==> src/rtl/stage_pkg.sv <==
// Shared types, widths and LFSR helpers for the StageData game sequencer.
package stage_pkg;

    localparam int unsigned SYM_W   = 2;
    localparam int unsigned LFSR_W  = 8;
    localparam int unsigned TIMER_W = 8;
    localparam int unsigned STAGE_W = 6;

    // Feedback taps: bits 7, 5, 4 and 3.
    localparam logic [LFSR_W-1:0] LFSR_TAPS    = 8'b1011_1000;
    localparam logic [LFSR_W-1:0] DEFAULT_SEED = 8'hA5;

    typedef enum logic [2:0] {
        ST_IDLE,
        ST_ADD,
        ST_PLAY_ON,
        ST_PLAY_GAP,
        ST_WAIT_IN,
        ST_WIN,
        ST_FAIL
    } state_t;

    function automatic logic [LFSR_W-1:0] lfsr_step(input logic [LFSR_W-1:0] v);
        return {v[LFSR_W-2:0], ^(v & LFSR_TAPS)};
    endfunction

    // Low symbol bits of lfsr_step(v), without forming the full stepped word.
    function automatic logic [SYM_W-1:0] lfsr_next_symbol(input logic [LFSR_W-1:0] v);
        return {v[0], ^(v & LFSR_TAPS)};
    endfunction

endpackage

==> src/rtl/stage_lfsr.sv <==
// 8-bit Fibonacci LFSR with synchronous load-to-seed and advance enables.
module stage_lfsr
    import stage_pkg::*;
#(
    parameter logic [LFSR_W-1:0] SEED = DEFAULT_SEED
) (
    input  logic              clk,
    input  logic              rst_n,
    input  logic              load,
    input  logic              advance,
    output logic [LFSR_W-1:0] value_d
);

    logic [LFSR_W-1:0] value_q;

    // value_d is the register content after the coming edge; load wins over advance.
    always_comb begin
        value_d = value_q;
        if (load) begin
            value_d = SEED;
        end else if (advance) begin
            value_d = lfsr_step(value_q);
        end
    end

    always_ff @(posedge clk or negedge rst_n) begin
        if (!rst_n) begin
            value_q <= SEED;
        end else begin
            value_q <= value_d;
        end
    end

endmodule

==> src/rtl/stage_sequencer.sv <==
// Game-level controller for the StageData 2-bit symbol path ("repeat-after-me").
// Define STAGE_TIMEOUT_EN to fail a stage when the player stays idle in WAIT_IN.
module stage_sequencer
    import stage_pkg::*;
#(
    parameter int unsigned       MAX_STAGE      = 16,
    parameter int unsigned       HOLD_CYCLES    = 4,
    parameter int unsigned       GAP_CYCLES     = 2,
    parameter logic [LFSR_W-1:0] SEED           = DEFAULT_SEED,
    parameter int unsigned       TIMEOUT_CYCLES = 64
) (
    input  logic       clock,
    input  logic       reset,
    input  logic       start,
    input  logic       user_valid,
    input  logic [1:0] user_data,
    output logic       stageon,
    output logic [1:0] stage_data,
    output logic       play_valid,
    output logic [1:0] play_data,
    output logic [5:0] stage_num,
    output logic       busy,
    output logic       win,
    output logic       fail
);

    localparam int unsigned IDX_W = $clog2(MAX_STAGE);
    localparam logic [TIMER_W-1:0] HOLD_LOAD = TIMER_W'(HOLD_CYCLES - 1);
    localparam logic [TIMER_W-1:0] GAP_LOAD  = TIMER_W'(GAP_CYCLES - 1);
`ifdef STAGE_TIMEOUT_EN
    localparam logic [TIMER_W-1:0] WAIT_LOAD = TIMER_W'(TIMEOUT_CYCLES - 1);
`else
    localparam logic [TIMER_W-1:0] WAIT_LOAD = '0;
`endif

    if (MAX_STAGE < 2 || MAX_STAGE > 32) begin : g_bad_max_stage
        $error("stage_sequencer: MAX_STAGE must be within 2..32");
    end
    if (HOLD_CYCLES < 1 || GAP_CYCLES < 1 || TIMEOUT_CYCLES < 1) begin : g_bad_timing
        $error("stage_sequencer: HOLD_CYCLES, GAP_CYCLES and TIMEOUT_CYCLES must be >= 1");
    end
    if (SEED == '0) begin : g_bad_seed
        $error("stage_sequencer: SEED must be nonzero");
    end

    state_t               state_q, state_d;
    logic [STAGE_W-1:0]   stage_num_q, stage_num_d;
    logic [STAGE_W-1:0]   idx_q, idx_d;
    logic [TIMER_W-1:0]   timer_q, timer_d;
    logic [SYM_W-1:0]     seq_q [MAX_STAGE];
    logic [SYM_W-1:0]     seq_d [MAX_STAGE];

    logic                 lfsr_load, lfsr_adv;
    logic [LFSR_W-1:0]    lfsr_d;

    logic                 stageon_q, stageon_d;
    logic [SYM_W-1:0]     stage_data_q, stage_data_d;
    logic                 play_valid_q, play_valid_d;
    logic [SYM_W-1:0]     play_data_q, play_data_d;
    logic                 busy_q, busy_d;
    logic                 win_q, win_d;
    logic                 fail_q, fail_d;

    stage_lfsr #(
        .SEED (SEED)
    ) u_lfsr (
        .clk     (clock),
        .rst_n   (reset),
        .load    (lfsr_load),
        .advance (lfsr_adv),
        .value_d (lfsr_d)
    );

    always_comb begin
        state_d     = state_q;
        stage_num_d = stage_num_q;
        idx_d       = idx_q;
        timer_d     = timer_q;
        seq_d       = seq_q;
        lfsr_load   = 1'b0;
        lfsr_adv    = 1'b0;

        case (state_q)
            ST_IDLE, ST_WIN, ST_FAIL: begin
                if (start) begin
                    state_d     = ST_ADD;
                    stage_num_d = '0;
                    idx_d       = '0;
                    timer_d     = '0;
                    lfsr_load   = 1'b1;
                    for (int unsigned i = 0; i < MAX_STAGE; i++) begin
                        seq_d[i] = '0;
                    end
                end
            end

            // stage_data_q already holds the symbol the LFSR produces in this cycle.
            ST_ADD: begin
                lfsr_adv                          = 1'b1;
                seq_d[stage_num_q[IDX_W-1:0]]     = stage_data_q;
                idx_d                             = '0;
                timer_d                           = HOLD_LOAD;
                state_d                           = ST_PLAY_ON;
            end

            ST_PLAY_ON: begin
                if (timer_q == '0) begin
                    timer_d = GAP_LOAD;
                    state_d = ST_PLAY_GAP;
                end else begin
                    timer_d = timer_q - TIMER_W'(1);
                end
            end

            ST_PLAY_GAP: begin
                if (timer_q == '0) begin
                    if (idx_q == stage_num_q) begin
                        idx_d   = '0;
                        timer_d = WAIT_LOAD;
                        state_d = ST_WAIT_IN;
                    end else begin
                        idx_d   = idx_q + STAGE_W'(1);
                        timer_d = HOLD_LOAD;
                        state_d = ST_PLAY_ON;
                    end
                end else begin
                    timer_d = timer_q - TIMER_W'(1);
                end
            end

            ST_WAIT_IN: begin
                if (user_valid) begin
                    if (user_data != seq_q[idx_q[IDX_W-1:0]]) begin
                        state_d = ST_FAIL;
                    end else if (idx_q == stage_num_q) begin
                        stage_num_d = stage_num_q + STAGE_W'(1);
                        state_d     = (stage_num_d == STAGE_W'(MAX_STAGE)) ? ST_WIN : ST_ADD;
                    end else begin
                        idx_d   = idx_q + STAGE_W'(1);
                        timer_d = WAIT_LOAD;
                    end
                end
`ifdef STAGE_TIMEOUT_EN
                else if (timer_q == '0) begin
                    state_d = ST_FAIL;
                end else begin
                    timer_d = timer_q - TIMER_W'(1);
                end
`endif
            end

            default: begin
                state_d = ST_IDLE;
            end
        endcase
    end

    // Outputs are registered from next-state values so they line up with state_q.
    always_comb begin
        stageon_d    = (state_d == ST_ADD);
        stage_data_d = stageon_d ? lfsr_next_symbol(lfsr_d) : '0;
        play_valid_d = (state_d == ST_PLAY_ON);
        play_data_d  = play_valid_d ? seq_d[idx_d[IDX_W-1:0]] : '0;
        busy_d       = (state_d == ST_ADD) || (state_d == ST_PLAY_ON) ||
                       (state_d == ST_PLAY_GAP) || (state_d == ST_WAIT_IN);
        win_d        = (state_d == ST_WIN);
        fail_d       = (state_d == ST_FAIL);
    end

    always_ff @(posedge clock or negedge reset) begin
        if (!reset) begin
            state_q      <= ST_IDLE;
            stage_num_q  <= '0;
            idx_q        <= '0;
            timer_q      <= '0;
            for (int unsigned i = 0; i < MAX_STAGE; i++) begin
                seq_q[i] <= '0;
            end
            stageon_q    <= 1'b0;
            stage_data_q <= '0;
            play_valid_q <= 1'b0;
            play_data_q  <= '0;
            busy_q       <= 1'b0;
            win_q        <= 1'b0;
            fail_q       <= 1'b0;
        end else begin
            state_q      <= state_d;
            stage_num_q  <= stage_num_d;
            idx_q        <= idx_d;
            timer_q      <= timer_d;
            seq_q        <= seq_d;
            stageon_q    <= stageon_d;
            stage_data_q <= stage_data_d;
            play_valid_q <= play_valid_d;
            play_data_q  <= play_data_d;
            busy_q       <= busy_d;
            win_q        <= win_d;
            fail_q       <= fail_d;
        end
    end

    assign stageon    = stageon_q;
    assign stage_data = stage_data_q;
    assign play_valid = play_valid_q;
    assign play_data  = play_data_q;
    assign stage_num  = stage_num_q;
    assign busy       = busy_q;
    assign win        = win_q;
    assign fail       = fail_q;

endmodule

==> config.mk <==
export PLATFORM = asap7
export DESIGN_NAME = stage_sequencer
export DESIGN_NICKNAME = d
export VERILOG_FILES = /design/src/rtl/stage_pkg.sv /design/src/rtl/stage_lfsr.sv /design/src/rtl/stage_sequencer.sv
export SDC_FILE = /design/constraint.sdc
export NUM_CORES = 1
export LEC_CHECK = 0
export BUFFER_PORTS_ARGS = -buffer_cell BUFx2_ASAP7_75t_R
export CORE_UTILIZATION = 55
export CORNER = BC
export DETAILED_ROUTE_END_ITERATION = 8
export GPL_ROUTABILITY_DRIVEN = 0
export PLACE_DENSITY = 0.74
export RECOVER_POWER = 25
export SYNTH_ARGS = -nofsm -noshare
export SYNTH_HDL_FRONTEND = slang
export SYNTH_SLANG_ARGS = --single-unit
==> constraint.sdc <==
# times in ps, capacitances in fF
create_clock -name clock -period 470 [get_ports clock]
set_input_delay 47 -clock clock [delete_from_list [all_inputs] [get_ports clock]]
set_output_delay 47 -clock clock [all_outputs]
set_load 3 [all_outputs]
# Yosys cells after proc, flatten, opt, wreduce, memory -nomap -nowiden
# Cells that the tools add are included.
[op_classes]
addsub = 3
n_lt_le_gt_ge = 4
eq_ne = 21
mux = 47
bitwise = 3
reduce_logical = 16
[op_table]
columns = ["cell", "n"]
rows = [
  ["2-to-1 mux 8 bit", 8],
  ["case mux 32 bit (2 select lines)", 1],
  ["2-to-1 mux 6 bit", 10],
  ["case mux 8 bit (5 select lines)", 1],
  ["bitwise mux 32 bit", 1],
  ["2-to-1 mux 32 bit", 1],
  ["2-to-1 mux 3 bit", 8],
  ["case mux 6 bit (4 select lines)", 1],
  ["== test 3 bit, second input constant", 6],
  ["binary-select mux 2 bit (select 4 bit)", 2],
  ["2-to-1 mux 2 bit", 8],
  ["XOR reduction 8 bit", 2],
  [">= comparator 5 bit, second input constant", 3],
  ["NOT 4 -> 5 bit", 3],
  ["case mux 3 bit (5 select lines)", 1],
  ["adder 6 x 1 -> 6 bit, second input constant", 2],
  ["== test 3 x 2 -> 1 bit, second input constant", 4],
  ["inequality test 2 bit, second input constant", 6],
  ["case mux 6 bit (2 select lines)", 1],
  ["AND reduction 5 bit", 2],
  ["demux 2 bit (select 4 bit)", 1],
  ["logical NOT 8 bit", 1],
  ["subtractor 8 x 1 -> 8 bit, second input constant", 1],
  ["== test 3 x 1 -> 1 bit, second input constant", 2],
  ["other kinds (13)", 18],
]
[word_totals]
ff_bits = 72
input_bits = 6
elab_cells = 124

# Logic depth before layout (Yosys ltp)
# Gate-level depths: netlist of run 1.
[depth]
ltp_word = 13
ltp_mapped = 14
mapped_depth_nobuf = 12

# Hierarchy
# From an unflattened synthesis of run 1, not the netlist that was laid out.
[unflattened]
cells_unflattened = 535
hier_area_um2 = 71.675
[modules_own_cells]
columns = ["module", "n_inst", "cells_per_inst", "area_each_um2", "seq_area_each_um2"]
rows = [
  ["stage_sequencer", 1, 497, 65.727, 24.261],
  ["stage_lfsr", 1, 38, 5.949, 3.033],
]

# Worst setup path before layout of run 1
# OpenSTA, ideal clock, no wires.
[synth_path]
kind = "reg2reg"
from = "register idx_q[0]"
to = "register play_data_q[0], in the netlist play_data[0]"
arrival_time_ps = 340.1
t_required_ps = 455.1
slack_ps = 115.0
path_stages_with_launch = 15
n_path_buf = 3
synth_period_minus_slack_ps = 355.0
path_cell_list = "DFFASRHQNx1 > BUFx6f > BUFx6f > AND2x2 > AO21x1 > AO22x1 > OA33x2 > AND3x1 > OR5x1 > AOI211x1 > BUFx3 > OR3x1 > OA211x2 > OA31x2 > AND4x2"
[synth_between]
elab_chain_len = 13
word_cells_on_any_way = 26
classes_between = "1 x add/sub; 3 x eq/ne; 20 x mux; 2 x bitwise"
[synth_lines]
columns = ["element", "line", "text"]
rows = [
  ["start, declared", "stage_sequencer.sv:48", "logic [STAGE_W-1:0] idx_q, idx_d;"],
  ["start signal, assigned", "stage_sequencer.sv:189", "idx_q <= idx_d;"],
  ["NOT 4 -> 5 bit (not written as such)", "stage_sequencer.sv:133", "if (user_data != seq_q[idx_q[IDX_W-1:0]]) begin"],
  ["binary-select mux 2 bit (select 4 bit)", "stage_sequencer.sv:133", ""],
  ["2-to-1 mux 2 bit (not written as such) (2 in series)", "stage_sequencer.sv:133", ""],
  ["inequality test 2 bit", "stage_sequencer.sv:133", ""],
  ["2-to-1 mux 6 bit", "stage_sequencer.sv:133", ""],
  ["2-to-1 mux 6 bit", "stage_sequencer.sv:132", "if (user_valid) begin"],
  ["case mux 6 bit (4 select lines)", "stage_sequencer.sv:83", "case (state_q)"],
  ["NOT 4 -> 5 bit (not written as such)", "stage_sequencer.sv:163", "play_data_d = play_valid_d ? seq_d[idx_d[IDX_W-1:0]] : '0;"],
  ["binary-select mux 2 bit (select 4 bit)", "stage_sequencer.sv:163", ""],
  ["2-to-1 mux 2 bit (not written as such) (2 in series)", "stage_sequencer.sv:163", ""],
  ["2-to-1 mux 2 bit (*)", "stage_sequencer.sv:163", ""],
  ["named net play_data_d[0]", "stage_sequencer.sv:59", "logic [SYM_W-1:0] play_data_q, play_data_d;"],
  ["end signal, assigned", "stage_sequencer.sv:195", "play_data_q <= play_data_d;"],
  ["end, declared", "stage_sequencer.sv:59", ""],
]
# The timed path passes the listed nets; every way through them passes the cells marked *. The select of a mux whose other input is x is not followed.
# A chain may end at the register's enable or synchronous reset.

# Worst setup path in the final report of run 1
[layout_path]
from = "register idx_q[0]"
to = "register play_data_q[0], in the netlist play_data[0]"
[layout_between]
elab_chain_len = 13
word_cells_on_any_way = 26
classes_between = "1 x add/sub; 3 x eq/ne; 20 x mux; 2 x bitwise"
[layout_lines]
columns = ["element", "line"]
rows = [
  ["NOT 4 -> 5 bit (not written as such)", "stage_sequencer.sv:133"],
  ["binary-select mux 2 bit (select 4 bit)", "stage_sequencer.sv:133"],
  ["2-to-1 mux 2 bit (not written as such) (2 in series)", "stage_sequencer.sv:133"],
  ["inequality test 2 bit", "stage_sequencer.sv:133"],
  ["2-to-1 mux 6 bit", "stage_sequencer.sv:133"],
  ["2-to-1 mux 6 bit", "stage_sequencer.sv:132"],
  ["case mux 6 bit (4 select lines) (*)", "stage_sequencer.sv:83"],
  ["named net idx_d[1]", "stage_sequencer.sv:48"],
  ["NOT 4 -> 5 bit (not written as such) (*)", "stage_sequencer.sv:163"],
  ["binary-select mux 2 bit (select 4 bit) (*)", "stage_sequencer.sv:163"],
  ["2-to-1 mux 2 bit (not written as such) (*) (2 in series)", "stage_sequencer.sv:163"],
  ["2-to-1 mux 2 bit (*)", "stage_sequencer.sv:163"],
  ["named net play_data_d[0]", "stage_sequencer.sv:59"],
]
# Marks and branches as above.

==> impl_metrics.tcl, run 1 <==
set metrics [dict create \
    status "completed" \
    rsz0062_at_grt "false" \
    synthesis.instances 518 \
    clkSinkCount 72 \
    fmax_ghz 2.582 \
    ctsHoldBuffers 0 \
    tns_ps 0 \
    vias 5273 \
    worstPathArrival_ps 432 \
    overflow 0 \
    pre_cts_ws_ps 92.88 \
    finalCritPeriodShare_pct 82.40 \
    routedWlPerCell_um 2.225 \
    maxSlewHeadroom_pct 15.58 \
    power_density_mw_per_mm2 15150 \
    end_kind "flop" \
    cts_tree "done" \
    yosys_warnings 1 \
    cp_data_required_time_ps 515 \
    path_class "flop to flop" \
    rows 41 \
    fin_crit_ps 387.3 \
    cts_inserted_buffers 9 \
    yosysSeqAreaShare_pct 39.27 \
    synth_area_um2 69.50 \
    track_usage_pct 10.55 \
    final_area_um2 75.64 \
    synth_cell_types 40 \
    start_util_pct 56.17 \
    drc 0 \
    ys.flop_type "DFFASRHQNx1" \
    io_buffers 20 \
    clock-root-buffer "BUFx4" \
    layout-area-overhead-vs-synth_pct 8.831 \
    insertion_delay_ps 48 \
    drv_slew 0 \
    ios 21 \
    p_leak_nw 39.65 \
    worstMarginPinSlew_ps 270.1 \
    grt_pass1_wl_um 2368 \
    routed_via_density 7.812 \
    drt-m2-wl_um 526 \
    dieArea_um2 175.3 \
    skew_ps 3.086 \
    synth.ff_latch_count 72 \
    min_path_type "input port to flop" \
    antenna_left 0 \
    die_h_um 13.24 \
    grt_max_degree 73 \
    syn_area_per_cell_um2 0.1342 \
    path_clk_slew_ps 17 \
    dp_hpwl_um 1108 \
    final.setup.worst_slack_ps 82.74 \
    async_flop_share_pct 100.0 \
    coreArea_um2 123.7 \
    antenna-diode-count 0 \
    startpoint_type "flop" \
    grt_pass1_vias 4593 \
    clockBufferDepth 2 \
    path_max_fanout 26 \
    cts_setup_buffers 0 \
    wl_m4_um 181 \
    die-width_um 13.24 \
    setup_viol 0 \
    final_hold_viol_count 0 \
    drt-total-wl_um 1502 \
    maxCapViolCount 0 \
    final_nets 594 \
    irDropWorstVdd_mv 6.873 \
    detail_route.iter0.violations 164 \
    dr.pass1.iters 4 \
    dpl_cell_area_um2 73.91 \
    m3WireLength_um 761 \
    cts-htree-levels 3 \
    post_cts_resized 0 \
    layout-drive-gt1-share_pct 25.30 \
]
## registers in the layout, summed over array words and instances (netlist names), 2 cells and up
signal,cells
u_lfsr.value_q,8
stage_num,6
seq_q,32
idx_q,6
state_q,3
timer_q,8
play_data,2
stage_data,2
## cell type report
| class | instances | area, um^2 |
|---|---|---|
| clock inverter | 2 | 0.1458 |
| clock buffer | 14 | 1.589 |
| sequential | 72 | 27.29 |
| tap | 82 | 2.391 |
| fill | 665 | 48.10 |
| tie | 72 | 3.149 |
| timing repair buffer | 24 | 1.808 |
| multi-input combinational | 356 | 36.90 |
| inverter | 53 | 2.362 |
## path summary, 6_finish.rpt
path,cells past startpoint,slack [ps],start,end
worst max-delay path,13,83,idx_q[0],play_data[0]
worst min-delay path,2,24,user_valid,state_q[1]
worst max register to register,13,83,idx_q[0],play_data[0]
worst min register to register,1,39,timer_q[7],timer_q[7]
max in group asynchronous,1,344,reset,u_lfsr.value_q[2]
min in group asynchronous,1,37,reset,u_lfsr.value_q[6]
## metal layers
metal	vias to the layer above	share of wire [%]	global-route usage (%)
M4	38	12	2.833
M2	2915	35	24.69
M7	-	0	0
M1	1875	-	-
M6	0	0	0
M3	445	51	21.60
M5	0	2.1	2.634
## report_power, final
group          switching [mW]  leakage [nW]  internal, mW
clock                  0.0820          1.33        0.0817
combinational           0.331          30.7         0.320
sequential             0.0712          7.59         0.259
## cells in the mapped netlist (7+ instances only)
library cell	count	share of area (%)
DFFASRHQNx1	72	39
INVx1	51	3.2
AO21x1	50	6.3
NAND2x1	47	5.9
AND2x2	39	4.9
OR3x1	32	4.0
BUFx2	31	3.3
AND3x1	26	3.3
OA211x2	24	4.0
NOR2x1	22	2.8
AO32x1	16	2.7
OAI22x1	15	3.1
OA21x2	12	1.8
XNOR2x2	9	2.1
XOR2x2	8	1.8
OAI21x1	7	1.2
OR4x1	7	1.0
## stage by stage
stage                     power, mW  util [%]  cells  hold slack, ps
after global placement       0.9730     59.73    659           38.11
after global routing          1.185     61.13    675           22.93
final                         1.146     61.13    675           24.04
after CTS                     1.143     61.13    675           22.28
after detailed placement     0.9802     59.73    659           38.98
after floorplan              0.9229         -    589           21.21
## worst max-delay path, cell delays in order (launching register included)
cell and delay (ps):
DFFASRHQNx1 41, BUFx3 33, INVx3 27, AO21x1 23, AO22x1 24, OA33x2 27
AND3x1 17, OR5x1 41, AO221x1 27, AOI22x1 26, INVx2 19, OA211x2 32
OR4x1 26, AND4x2 13
## layout by cell type (no fill, tap or decap), types with 4 or more instances in the layout
master	instances
AOI211x1	4
AO21x1	50
AOI21x1	6
BUFx3	4
OR2x2	6
OA21x2	12
XNOR2x2	9
BUFx4	9
TIEHIx1	72
OAI21x1	7
AO22x1	6
OR3x1	32
OR4x1	7
DFFASRHQNx1	72
AO32x1	16
INVx1	51
AND2x2	39
OA211x2	24
NOR2x1	22
AND3x1	26
BUFx2	22
XOR2x2	8
NAND2x1	47
OAI22x1	15
## logic make-up (layout without fill, tap and decap cells)
family / after synthesis / count (layout) / share of synthesized area [%]
and+or+nand+nor: 190 / 190 / 24.71
AOI/OAI and AO/OA: 149 / 149 / 24.46
buffers and inverters: 89 / 93 / 7.573
DFF: 72 / 72 / 39.27
xor gates and xnor gates: 17 / 17 / 3.923
other: 1 / 72 / 0.06293
Note: power is estimated with default switching activity, not from simulation.
==> run 2, diff against run 1 <==
ABC_AREA = 1   (was unset)
PLACE_DENSITY = 0.77   (was 0.74)
clock period = 310 ps   (was 470 ps; I/O delays follow)
==> impl_metrics.tcl, run 2 <==
set metrics [dict create \
    io_buffers 20 \
    dr.pass1.iters 4 \
    drv_slew 0 \
    irDropWorstVdd_mv 6.263 \
    setup_viol 9 \
    dieArea_um2 205.9 \
    die_h_um 14.35 \
    cts_tree "done" \
    power_density_mw_per_mm2 18780 \
    final_nets 825 \
    coreArea_um2 149.6 \
    synth_cell_types 37 \
    dpl.cell_count 889 \
    maxSlewHeadroom_pct 40.49 \
    drt-m2-wl_um 596 \
    drc 0 \
    netlist.area_leader.share_pct 32.54 \
    synthesis.instances 685 \
    path_class "flop to flop" \
    whs_ps -0.2632 \
    largest_register_ffs 32 \
    layout-area-overhead-vs-synth_pct 15.61 \
    switching_share_pct 45.51 \
    routed_via_density 6.897 \
    ios 21 \
    clockBufferDepth 2 \
    seqPwrFrac_pct 20.3 \
    rsz0062_at_grt "true" \
    post-synth-top-count-cell "INVx1" \
    final.setup.worst_slack_ps -26.41 \
    antenna_left 0 \
    ys.flop_type "DFFASRHQNx1" \
    path_clk_slew_ps 19 \
    antenna-diode-count 0 \
    synth.ff_latch_count 72 \
    layout_commonest_cell "INVx1" \
    p_sw_mw 0.8289 \
    yosysTopAreaCell "DFFASRHQNx1" \
    yosys-top-cells-area "DFFASRHQNx1 (33%), AOI21x1 (8.8%), INVx1 (7.0%)" \
    fin_crit_ps 336.4 \
    cp_data_required_time_ps 345 \
    finalCritPeriodShare_pct 108.5 \
    grt_pass1_vias 5893 \
    end_kind "flop" \
    worstMarginPinSlew_ps 190.4 \
    overflow 0 \
    start_util_pct 56.07 \
    wl_m4_um 201 \
    violations "hold timing, setup timing" \
    power.internal_mw 0.9924 \
    fmax_ghz 2.973 \
    cts-htree-levels 3 \
    p_leak_nw 58.71 \
    power_frac_comb_pct 65.6 \
    worstPathArrival_ps 372 \
    layout-drive-gt1-share_pct 27.06 \
    clockPowerShare_pct 14.1 \
    detail_route.iter0.violations 160 \
    min_path_type "input port to asynchronous set/reset pin" \
    synth.top_cells.by_count "INVx1 (134), DFFASRHQNx1 (72), NOR2x1 (67)" \
    finalNonFillerCells 914 \
    grt_pass1_wl_um 2925 \
    syn_area_per_cell_um2 0.1225 \
    insertion_delay_ps 49 \
    cts_inserted_buffers 9 \
    final_hold_viol_count 1 \
    skew_ps 3.823 \
    ctsHoldBuffers 0 \
    layout_common_cells "INVx1 (131), DFFASRHQNx1 (72), TIEHIx1 (72), BUFx3 (64), AOI21x1 (63)" \
    top_layer "M5" \
    clock-root-buffer "BUFx4" \
    async_flop_share_pct 100.0 \
    maxCapViolCount 0 \
    yosysSeqAreaShare_pct 32.54 \
    regMostFlops "seq_q" \
    grt_max_degree 46 \
    rows 45 \
    routedWlPerCell_um 1.964 \
    largestRegisters "seq_q (32), timer_q (8), u_lfsr.value_q (8)" \
    startpoint_type "flop" \
    m3WireLength_um 960 \
    drt-total-wl_um 1795 \
    die-width_um 14.35 \
    yosys_warnings 1 \
    track_usage_pct 11.08 \
    status "finished, violations left" \
    path_max_fanout 7 \
    dp_hpwl_um 1453 \
    synth_area_um2 83.88 \
    vias 6304 \
    clkSinkCount 72 \
]
[run 2: cell types whose count changed in the layout (fill, tap and decap cells not counted), moves of 31 or more]
cell     delta
INVx1      +80
BUFx3      +60
AOI21x1    +57
NOR2x1     +40
OAI21x1    +40
OR3x1      -31
[run 2: worst paths after layout]
check	startpoint	to	slack, ps	cells past startpoint
max	idx_q[0]	play_data[0]	-26	20
min	reset	seq_q[20]	-0.3	1
max reg2reg	idx_q[0]	play_data[0]	-26	20
min reg2reg	u_lfsr.value_q[1]	u_lfsr.value_q[1]	47	2
max in group asynchronous	reset	u_lfsr.value_q[2]	233	1
min in group clock	start	u_lfsr.value_q[5]	6	2
[run 2: cell type report]
type | count | area [um^2]
clock buffers | 11 | 1.327
clock inverters | 5 | 0.4520
fillers | 765 | 52.62
inverters | 141 | 6.371
multi-input cells | 421 | 46.10
flip-flops and latches | 72 | 27.29
well taps | 90 | 2.624
tie cells | 72 | 3.149
repair buffers | 102 | 9.652
[run 2: power by group through the flow]
stage	logic, mW	clock network [mW]	registers, mW
floorplan	0.944	0	0.370
global placement	1.13	0	0.376
detailed placement	1.14	0	0.377
CTS	1.17	0.259	0.370
global route	1.24	0.270	0.373
finish	1.19	0.256	0.370
[run 2: per-layer routing]
metal  up-vias  GRT usage [%]
M7           -              0
M6           0              0
M5           0          2.797
M4          44          2.056
M3         433          23.57
M2        3441          25.23
M1        2386              -
[run 2: per-stage QoR]
| stage | setup WS, ps | cell area (um^2) | total power [mW] | utilization, % | setup TNS (ps) |
|---|---|---|---|---|---|
| 2_1_floorplan | -13.98 | 87.20 | 1.314 | - | -27.92 |
| 3_3_place_gp | -17.12 | 93.85 | 1.502 | 62.74 | -50.14 |
| 3_5_place_dp | -20.79 | 93.85 | 1.518 | 62.74 | -79.24 |
| 4_1_cts | -22.30 | 96.56 | 1.803 | 64.55 | -72.86 |
| 5_1_grt | -35.60 | 96.97 | 1.882 | 64.82 | -198.1 |
| 6_report | -26.41 | 96.97 | 1.821 | 64.82 | -100.2 |
[run 2: kinds of logic (layout without fill, tap and decap cells)]
kind of cell    count (synthesis)  count (layout)  share of synthesized area (%)
buf+inv                       191             259                          13.00
compound gates                194             194                          26.47
other cells                     1              72                        0.05215
simple gates                  205             205                          23.74
fa+ha+maj                       1               1                         0.1564
flops                          72              72                          32.54
xor+xnor                       21              21                          4.033
[run 2: timing repair]
action,4_1_cts,5_1_grt
gates cloned,1,0
pin swaps,4,15
endpoints found under the hold margin,0,0
gates resized for setup,11,4
setup buffers,5,3
setup endpoints to repair,10,15
[run 2: worst max-delay path, stage by stage (launching register included)]
cell and delay (ps):
DFFASRHQNx1 61, INVx3 17, BUFx6f 19, BUFx3 14, NOR2x1 7, OAI21x1 11
AOI21x1 9, OAI21x1 16, NAND3x1 10, NAND2x1 13, BUFx3 16, NAND3x1 7
AOI21x1 11, OAI21x1 17, BUFx6f 22, BUFx6f 15, AOI21x1 11, OAI21x1 10
AOI21x1 11, OAI21x1 8, AOI21x1 9
